## src/rtl/fxp_pkg.sv

```systemverilog
// +----------------------------------------------------------------------+
// | fxp_pkg : width helpers and shared types for the fixed-point pipeline |
// | Rev 1.0                                                              |
// +----------------------------------------------------------------------+
`default_nettype none

package fxp_pkg;

    // Operand carries a double-precision fraction; the result keeps half of it.
    function automatic int op_width(input int intw, input int ratw);
        return intw + 2 * ratw;
    endfunction

    function automatic int res_width(input int intw, input int ratw);
        return intw + ratw;
    endfunction

    function automatic int id_width(input int nreq);
        return (nreq > 1) ? $clog2(nreq) : 1;
    endfunction

    typedef enum logic [0:0] {
        ST_EMPTY = 1'b0,
        ST_FULL  = 1'b1
    } rsp_state_e;

endpackage

`default_nettype wire

```

## src/rtl/round.sv

```systemverilog
// +----------------------------------------------------------------------+
// | round : round-half-up of a 2*RATW fraction operand to RATW bits       |
// | Rev 1.0                                                              |
// +----------------------------------------------------------------------+
`default_nettype none

module round #(
    parameter int INTW = 10,
    parameter int RATW = 2
) (
    input  logic [INTW+2*RATW-1:0] op_i,
    output logic [INTW+RATW:0]     res_o
);

    localparam int SW = INTW + 2 * RATW + 1;
    localparam logic [SW-1:0] HALF = SW'(1) << (RATW - 1);

    logic [SW-1:0] sum_w;

    // One extra bit keeps the carry so the caller can detect overflow.
    assign sum_w = {1'b0, op_i} + HALF;
    assign res_o = sum_w[SW-1:RATW];

endmodule

`default_nettype wire

```

## src/rtl/round_rr_arbiter.sv

```systemverilog
// +----------------------------------------------------------------------+
// | round_rr_arbiter : round-robin share of one round datapath, 1-deep    |
// | registered valid/ready output stage.  Rev 1.0                         |
// +----------------------------------------------------------------------+
`default_nettype none

module round_rr_arbiter
    import fxp_pkg::*;
#(
    parameter int INTW = 10,
    parameter int RATW = 2,
    parameter int NREQ = 4,
    parameter int IDW  = id_width(NREQ)
) (
    input  logic                                clk,
    input  logic                                rst_n,
    input  logic [NREQ-1:0]                     req_valid,
    input  logic [NREQ*(INTW+2*RATW)-1:0]       req_data,
    output logic [NREQ-1:0]                     req_ready,
    output logic                                rsp_valid,
    output logic [INTW+RATW-1:0]                rsp_data,
    output logic [IDW-1:0]                      rsp_id,
    input  logic                                rsp_ready,
    output logic [15:0]                         grant_cnt
);

    localparam int OPW = op_width(INTW, RATW);
    localparam int RSW = res_width(INTW, RATW);
    localparam logic [IDW:0] NREQ_W = (IDW + 1)'(NREQ);

    rsp_state_e          state_q, state_d;
    logic [IDW-1:0]      ptr_q;
    logic [IDW-1:0]      id_q;
    logic [RSW-1:0]      data_q;
    logic [15:0]         cnt_q;

    logic                any_valid_w;
    logic                grant_w;
    logic [2*NREQ-1:0]   dbl_w;
    logic [NREQ-1:0]     rot_w;
    logic [IDW-1:0]      pick_w;
    logic [IDW:0]        win_sum_w;
    logic [IDW-1:0]      win_w;
    logic [IDW:0]        nxt_sum_w;
    logic [IDW-1:0]      ptr_d;
    logic [OPW-1:0]      op_w;
    logic [RSW:0]        rnd_w;
    logic [RSW-1:0]      sat_w;

    assign any_valid_w = |req_valid;
    assign grant_w     = rst_n && any_valid_w && ((state_q == ST_EMPTY) || rsp_ready);

    // Rotate so ptr sits at bit 0, pick lowest set bit, then map back.
    always_comb begin
        dbl_w  = {req_valid, req_valid} >> ptr_q;
        rot_w  = dbl_w[NREQ-1:0];
        pick_w = '0;
        for (int i = NREQ - 1; i >= 0; i--) begin
            if (rot_w[i]) pick_w = IDW'(i);
        end
        win_sum_w = {1'b0, ptr_q} + {1'b0, pick_w};
        if (win_sum_w >= NREQ_W) win_sum_w = win_sum_w - NREQ_W;
        win_w = win_sum_w[IDW-1:0];
        nxt_sum_w = {1'b0, win_w} + (IDW + 1)'(1);
        if (nxt_sum_w >= NREQ_W) nxt_sum_w = nxt_sum_w - NREQ_W;
        ptr_d = nxt_sum_w[IDW-1:0];
    end

    always_comb begin
        req_ready = '0;
        if (grant_w) req_ready[win_w] = 1'b1;
    end

    always_comb begin
        op_w = '0;
        for (int i = 0; i < NREQ; i++) begin
            if (IDW'(i) == win_w) op_w = req_data[i*OPW +: OPW];
        end
    end

    round #(
        .INTW (INTW),
        .RATW (RATW)
    ) u_round (
        .op_i  (op_w),
        .res_o (rnd_w)
    );

    assign sat_w = rnd_w[RSW] ? {RSW{1'b1}} : rnd_w[RSW-1:0];

    always_ff @(posedge clk) begin
        if (!rst_n) state_q <= ST_EMPTY;
        else        state_q <= state_d;
    end

    always_comb begin
        state_d = state_q;
        case (state_q)
            ST_EMPTY: if (any_valid_w) state_d = ST_FULL;
            ST_FULL:  if (rsp_ready && !any_valid_w) state_d = ST_EMPTY;
            default:  state_d = ST_EMPTY;
        endcase
    end

    always_comb begin
        rsp_valid = (state_q == ST_FULL);
    end

    always_ff @(posedge clk) begin
        if (!rst_n) begin
            ptr_q  <= '0;
            id_q   <= '0;
            data_q <= '0;
            cnt_q  <= '0;
        end else if (grant_w) begin
            ptr_q  <= ptr_d;
            id_q   <= win_w;
            data_q <= sat_w;
            cnt_q  <= cnt_q + 16'd1;
        end
    end

    assign rsp_data  = data_q;
    assign rsp_id    = id_q;
    assign grant_cnt = cnt_q;

endmodule

`default_nettype wire
```

## config.mk

```make
export PLATFORM = ihp-sg13g2
export DESIGN_NAME = round_rr_arbiter
export DESIGN_NICKNAME = d
export VERILOG_FILES = /design/src/rtl/fxp_pkg.sv /design/src/rtl/round.sv /design/src/rtl/round_rr_arbiter.sv
export SDC_FILE = /design/constraint.sdc
export NUM_CORES = 1
export LEC_CHECK = 0
export ABC_CLOCK_PERIOD_IN_PS = 3300
export BUFFER_PORTS_ARGS = -buffer_cell sg13g2_buf_2
export CAP_MARGIN = 25
export CORE_MARGIN = 18
export CORE_UTILIZATION = 51
export DETAILED_ROUTE_END_ITERATION = 8
export GPL_ROUTABILITY_DRIVEN = 0
export PLACE_DENSITY = 0.85
export SLEW_MARGIN = 0
export SYNTH_ARGS = -nofsm -noshare
export SYNTH_HDL_FRONTEND = slang
export SYNTH_HIERARCHICAL = 1
export SYNTH_SLANG_ARGS = --single-unit
```

## constraint.sdc

```tcl
create_clock -name clk -period 3.3 [get_ports clk]
set_clock_uncertainty 0.2 [all_clocks]
set_input_delay 0.33 -clock clk [delete_from_list [all_inputs] [get_ports clk]]
set_output_delay 0.33 -clock clk [all_outputs]
set_load 0.01 [all_outputs]
```

==> results.yml, run 1 <==
sta:
  finalHoldViolCount: 0
  fin_crit_sh_pct: 82.75
  clock.fmax_ghz: 0.3662
  drv_fanout: 0
  slew_headroom_pct: 82.92
  worst_pin_slew_ns: 0.4284
  setup_viol: 0
  final.setup.tns_ns: 0
  slew_viol_final: 0
  rsz0062_at_grt: "no"
  finalCriticalPeriod_ns: 2.731
clock_tree:
  clk_latency_ns: 0.22
  cts_buffers: 9
  cts.clk_slew.worst_paths_ns: 0.04
  clockBufferDepth: 2
  cts_resized: 0
  postCtsSetupRepairBufs: 0
  hold_buffers: 0
  htree_levels: 3
  cts_tree: "built"
  cts_sinks: 33
  cts_root_buf: "buf_4"
die:
  tap_cells: 0
  ioPinCount: 98
  die_area_sq_um: 15800
  start_util_pct: 52.88
  core_area_sq_um: 7762
  die_w_um: 125.7
  die_h_um: 125.7
  row_count: 23
final_layout:
  layout_common_cells: "buf_2, mux2_1, dfrbpq_1, tiehi, nor2_1"
  finalNonFillerCells: 399
  drive_gt1_share_pct: 26.82
  final_common_cell: "buf_2"
  syn_to_final_growth_pct: 30.19
  n_fill_cell: 400
  diodes: 0
  nets: 457
grt:
  grt.overflow.total: 0
  antenna_found_initial: 0
  grt_pass1_vias: 2194
  grtUsageTotal_pct: 7.694
  grt_max_degree: 9
  grt_pass1_wl_mm: 13.64
critical_path:
  end_kind: "flip-flop"
  required_ns: 3.19
  criticalPathCategory: "flip-flop to flip-flop"
  startpoint_type: "flip-flop"
  cp.arrival_ns: 2.62
  crit_fanout: 8
detailed_routing:
  routed-wl-metal4_um: 73
  drtIter0Drc: 106
  wirelength_mm: 8.692
  drc_errors: 0
  viasPerCell: 5.243
  wl_per_cell_um: 21.78
  ant_nets: 0
  wl_metal3_mm: 4.081
  dr_total_vias: 2092
  wl_metal2_mm: 4.537
  dr.pass1.iters: 4
hold_path:
  hp-class: "flip-flop to flip-flop"
run:
  drv_cap: 0
yosys:
  syn_area_sq_um: 4104
  synth_area_per_cell_sq_um: 15.97
  synthCells: 257
  yosysWarnings: 4
outcome:
  status: "complete, no violations"
place:
  place_inst: 383
  post-dp-hpwl_mm: 7.267
  io_buffers: 93
power:
  ir_drop_v: 0.002670
  power_density_nw_per_um2: 191.9
  power.leakage_uw: 0.1781
through the flow:
| step | hold WS, ns | power, uW | worst slack [ns] | area (sq um) | utilization (%) |
|---|---|---|---|---|---|
| 5_1_grt | 0.1109 | 1076 | 0.3397 | 5343 | 68.84 |
| 6_report | 0.09700 | 1025 | 0.5694 | 5343 | 68.84 |
| 3_5_place_dp | 0.09002 | 826.3 | 0.3982 | 5175 | 66.67 |
| 3_3_place_gp | 0.08292 | 819.6 | 0.4553 | 5175 | 66.67 |
| 2_1_floorplan | 0.09876 | 756.5 | 0.9149 | 4336 | - |
| 4_1_cts | 0.1026 | 1031 | 0.5850 | 5343 | 68.84 |
state kept, by name (all words and copies together), names as in the netlist:
name / count
rsp_valid: 1
rsp_data: 12
grant_cnt: 16
ptr_q: 2
rsp_id: 2
metal layers:
| layer | global-route usage (%) | vias to the layer above | share of wire (%) |
|---|---|---|---|
| Metal2 | 19.34 | 915 | 52 |
| Metal3 | 12.32 | 19 | 47 |
| Metal5 | 0 | - | 0 |
| Metal4 | 0 | 0 | 0.84 |
| Metal1 | - | 1158 | - |
path summary, 6_finish.rpt:
| check | start | end | slack, ns | cells after the start |
|---|---|---|---|---|
| worst max-delay path | ptr_q[1]$_SDFFE_PN0P_ | rsp_data[4]$_SDFFE_PN0P_ | 0.57 | 12 |
| worst min-delay path | rsp_data[3]$_SDFFE_PN0P_ | rsp_data[3]$_SDFFE_PN0P_ | 0.1 | 2 |
| worst max register to register | ptr_q[1]$_SDFFE_PN0P_ | rsp_data[4]$_SDFFE_PN0P_ | 0.57 | 12 |
| worst min register to register | rsp_data[3]$_SDFFE_PN0P_ | rsp_data[3]$_SDFFE_PN0P_ | 0.1 | 2 |
where the power goes:
part / switching [uW] / internal [uW] / total (uW)
Sequential: 10.8 / 570 / 581
Clock: 98.5 / 106 / 205
Combinational: 114 / 126 / 240
critical path: stages, from the launching register on:
cell and delay [ns]:
dfrbpq_1 0.27, or2_1 0.12, a21oi_1 0.06, o21ai_1 0.31, buf_1 0.29, mux2_1 0.16
mux2_1 0.15, nand4_1 0.27, nor4_2 0.20, and3_1 0.21, buf_1 0.18, o21ai_1 0.10
a21oi_1 0.08
layout make-up:
cell class | instances | area, sq um | area share (%)
tie | 33 | 239.5 | 4.482
multi-input combinational | 202 | 2330 | 43.60
clock buffer | 9 | 130.6 | 2.445
inverter | 8 | 43.55 | 0.8149
timing repair buffer | 107 | 945.3 | 17.69
sequential | 33 | 1617 | 30.25
clock inverter | 7 | 38.10 | 0.7131
(Power assumes the default switching activity.)
==> run 2: changes to the inputs <==
- ABC_CLOCK_PERIOD_IN_PS: 3300 -> 2900
- clock period: 3.3 -> 2.9 ns (I/O delays scaled with it)
==> results.yml, run 2 (synthesis gave the netlist of run 1 again) <==
clock_tree:
  clk_latency_ns: 0.22
  cts_root_buf: "buf_4"
  htree_levels: 3
  cts_tree: "built"
  cts_buffers: 9
  cts.clk_slew.worst_paths_ns: 0.04
  cts_sinks: 33
  clockBufferDepth: 2
  postCtsSetupRepairBufs: 0
  hold_buffers: 0
  cts_resized: 0
power:
  power_density_nw_per_um2: 217.9
  power.leakage_uw: 0.1778
  ir_drop_v: 0.001510
critical_path:
  required_ns: 2.79
  max_stage_delay_ns: 0.26
  end_kind: "flip-flop"
  path_delay_family: "simple AND/OR/NAND/NOR gates"
  worst-path-buf-inv: 3
  critPathSlowestCell: "dfrbpq_1"
  cp-startpoint: "ptr_q[1]$_SDFFE_PN0P_"
  startpoint_type: "flip-flop"
  cp.arrival_ns: 2.43
  criticalPathCategory: "flip-flop to flip-flop"
  crit_fanout: 8
  cp_cell_sequence: "inv_1, o21ai_1, a21oi_1, a21oi_2, buf_2, mux2_1, mux2_1, nand4_1, nor4_2, and3_1, buf_1, o21ai_1, a21oi_1"
  r2r-start: "ptr_q[1]$_SDFFE_PN0P_"
sta:
  drv_fanout: 0
  fin_crit_sh_pct: 87.88
  clock.fmax_ghz: 0.3924
  final.setup.tns_ns: 0
  setup_viol: 0
  worst_pin_slew_ns: 0.3436
  finalHoldViolCount: 0
  finalCriticalPeriod_ns: 2.548
  slew_headroom_pct: 86.30
  hold_ws_ns: 0.07656
  rsz0062_at_grt: "no"
  slew_viol_final: 0
detailed_routing:
  drtIter0Drc: 73
  wl_metal2_mm: 4.691
  wirelength_mm: 8.831
  highest_layer: "Metal4"
  wl_per_cell_um: 21.97
  routed-wl-metal4_um: 106
  dr.pass1.iters: 4
  viasPerCell: 5.234
  dr_total_vias: 2104
  ant_nets: 0
  drc_errors: 0
  wl_metal3_mm: 4.033
run:
  drv_cap: 0
grt:
  antenna_found_initial: 0
  grt_pass1_vias: 2216
  grt.overflow.total: 0
  grt_max_degree: 9
  grt_pass1_wl_mm: 13.72
  grtUsageTotal_pct: 7.857
final_layout:
  largest_reg_flops: 16
  syn_to_final_growth_pct: 30.81
  final_common_cell: "buf_2"
  drive_gt1_share_pct: 27.11
  nets: 460
  n_fill_cell: 387
  diodes: 0
  final_core_util_pct: 69.17
  layout_common_cells: "buf_2, mux2_1, dfrbpq_1, tiehi, nor2_1"
die:
  core_area_sq_um: 7762
  tap_cells: 0
  start_util_pct: 52.88
  die_area_sq_um: 15800
  row_count: 23
  die_h_um: 125.7
  die_w_um: 125.7
  ioPinCount: 98
hold_path:
  hp-class: "input port to flip-flop"
  hold_start: "rst_n"
place:
  io_buffers: 93
  post-dp-hpwl_mm: 7.379
outcome:
  status: "complete, no violations"
==> run 2: cell types whose count changed in the layout (fill, tap and decap cells not counted), sizes merged <==
cell,delta
buf,+3
==> run 2: cell type report <==
class | count | area, sq um | area share [%]
inverters | 8 | 43.55 | 0.8111
flip-flops and latches | 33 | 1617 | 30.11
tie cells | 33 | 239.5 | 4.461
repair buffers | 110 | 970.7 | 18.08
multi-input cells | 202 | 2330 | 43.39
clock inverters | 7 | 38.10 | 0.7097
clock buffers | 9 | 130.6 | 2.433
==> run 2: worst paths after layout <==
check | slack, ns | depth (start not counted) | endpoint
max | 0.35 | 13 | rsp_data[10]$_SDFFE_PN0P_
min | 0.08 | 2 | rsp_id[0]$_SDFFE_PN0P_
max reg2reg | 0.35 | 13 | rsp_data[10]$_SDFFE_PN0P_
min reg2reg | 0.10 | 2 | rsp_data[4]$_SDFFE_PN0P_
==> run 2: through the flow <==
stage	power (uW)	std cells	area, sq um	setup WS, ns
floorplan	860.9	289	4336	0.5549
global placement	935.7	386	5200	0.3692
detailed placement	944.0	386	5200	0.2424
CTS	1177	402	5369	0.3496
global route	1232	402	5369	0.1230
finish	1170	402	5369	0.3516
==> run 2: routing by layer <==
layer   GRT usage [%]  vias up
Metal5              0        -
Metal2          20.04      916
Metal4              0        0
Metal3          12.36       23
Metal1              -     1165
==> run 2: power by group <==
group          internal [uW]  switching, uW
registers                648           13.1
clock network            121            112
logic                    145            130
total                    914            255
==> run 3: changes to the inputs <==
- BUFFER_PORTS_ARGS: -buffer_cell sg13g2_buf_2 -> -buffer_cell sg13g2_buf_4
==> results.yml, run 3 (synthesis gave the netlist of run 1 again) <==
outcome:
  status: "complete, no violations"
die:
  core_area_sq_um: 7762
  tap_cells: 0
  row_count: 23
  start_util_pct: 52.88
  ioPinCount: 98
  die_w_um: 125.7
  die_h_um: 125.7
  die_area_sq_um: 15800
power:
  power.leakage_uw: 0.1619
  power_density_nw_per_um2: 204.1
  ir_drop_v: 0.001692
  finalPower_uw: 1202
sta:
  rsz0062_at_grt: "no"
  worst_pin_slew_ns: 0.3707
  finalCriticalPeriod_ns: 2.428
  fin_crit_sh_pct: 83.72
  slew_viol_final: 0
  clock.fmax_ghz: 0.4119
  final.setup.tns_ns: 0
  finalHoldViolCount: 0
  drv_fanout: 0
  setup_viol: 0
  slew_headroom_pct: 85.22
  setup_ws_ns: 0.4721
grt:
  grt_max_degree: 9
  antenna_found_initial: 0
  grt_pass1_wl_mm: 13.82
  grtUsageTotal_pct: 7.941
  grt.overflow.total: 0
  grt_pass1_vias: 2209
final_layout:
  nets: 460
  diodes: 0
  final_common_cell: "buf_4"
  largest_reg_flops: 16
  layout_common_cells: "buf_4, mux2_1, dfrbpq_1, tiehi, nor2_1"
  drive_gt1_share_pct: 27.11
  finalNonFillerCells: 402
  syn_to_final_growth_pct: 43.50
  final_area_sq_um: 5890
critical_path:
  criticalPathCategory: "flip-flop to flip-flop"
  cp.arrival_ns: 2.32
  end_kind: "flip-flop"
  crit_fanout: 8
  required_ns: 2.80
  startpoint_type: "flip-flop"
  worst-r2r-cell-count: 13
run:
  drv_cap: 0
detailed_routing:
  ant_nets: 0
  viasPerCell: 5.139
  drtIter0Drc: 76
  wirelength_mm: 8.806
  wl_per_cell_um: 21.91
  wl_metal3_mm: 4.103
  dr_total_vias: 2066
  routed-wl-metal4_um: 46
  wl_metal2_mm: 4.656
  drc_errors: 0
  dr.pass1.iters: 4
place:
  post-dp-hpwl_mm: 7.512
  dpl-instance-area_sq_um: 5721
  place_inst: 386
  io_buffers: 93
  preCtsSetupSlack_ns: 0.3130
clock_tree:
  clk_latency_ns: 0.23
  htree_levels: 3
  cts_tree: "built"
  cts.clk_slew.worst_paths_ns: 0.04
  cts_sinks: 33
  postCtsSetupRepairBufs: 0
  clockBufferDepth: 2
  hold_buffers: 0
  cts_resized: 0
  cts_buffers: 9
  cts_root_buf: "buf_4"
hold_path:
  hold_depth: 2
  hp-class: "input port to flip-flop"
-- run 3: cell count changes in the layout (fill, tap and decap cells not counted) --
cell   delta
buf_2    -94
buf_4    +93
buf_8     +1
-- run 3: critical path, cell delays in order, from the launching register on --
cell	delay, ns
dfrbpq_1	0.25
or2_1	0.11
a21oi_1	0.06
o21ai_1	0.22
buf_1	0.23
buf_1	0.17
mux2_1	0.12
mux2_1	0.12
nand2_1	0.11
nor4_2	0.14
and3_1	0.21
buf_1	0.18
o21ai_1	0.11
a21oi_1	0.09
-- run 3: final timing paths --
kind / from / to / slack [ns]
worst max register to register: ptr_q[1]$_SDFFE_PN0P_ / rsp_data[8]$_SDFFE_PN0P_ / 0.47
worst max-delay path: ptr_q[1]$_SDFFE_PN0P_ / rsp_data[8]$_SDFFE_PN0P_ / 0.47
worst min register to register: rsp_data[6]$_SDFFE_PN0P_ / rsp_data[6]$_SDFFE_PN0P_ / 0.10
worst min-delay path: rst_n / rsp_id[0]$_SDFFE_PN0P_ / 0.04
-- run 3: final cells by class --
cell class,instances,area [sq um]
timing repair buffer,110,1491
clock buffer,9,130.6
fill,347,1872
inverter,8,43.55
clock inverter,7,38.10
tie,33,239.5
multi-input combinational,202,2330
sequential,33,1617
-- run 3: layer usage --
layer   vias to the layer above  track usage (%)  part of all wire [%]
Metal5                        -                0                     0
Metal4                        0                0                  0.52
Metal3                       15            12.59                    47
Metal2                      889            20.13                    53
Metal1                     1162                -                     -
-- run 3: through the flow --
step	hold slack, ns	utilization [%]
detailed placement	0.09174	73.70
finish	0.04157	75.88
global route	0.03066	75.88
floorplan	0.09876	-
CTS	0.03869	75.88
global placement	0.08580	73.70
-- run 3: where the power goes --
group | total [uW] | internal [uW] | switching, uW
Clock | 232 | 121 | 111
Combinational | 308 | 177 | 132
Sequential | 662 | 648 | 13.4
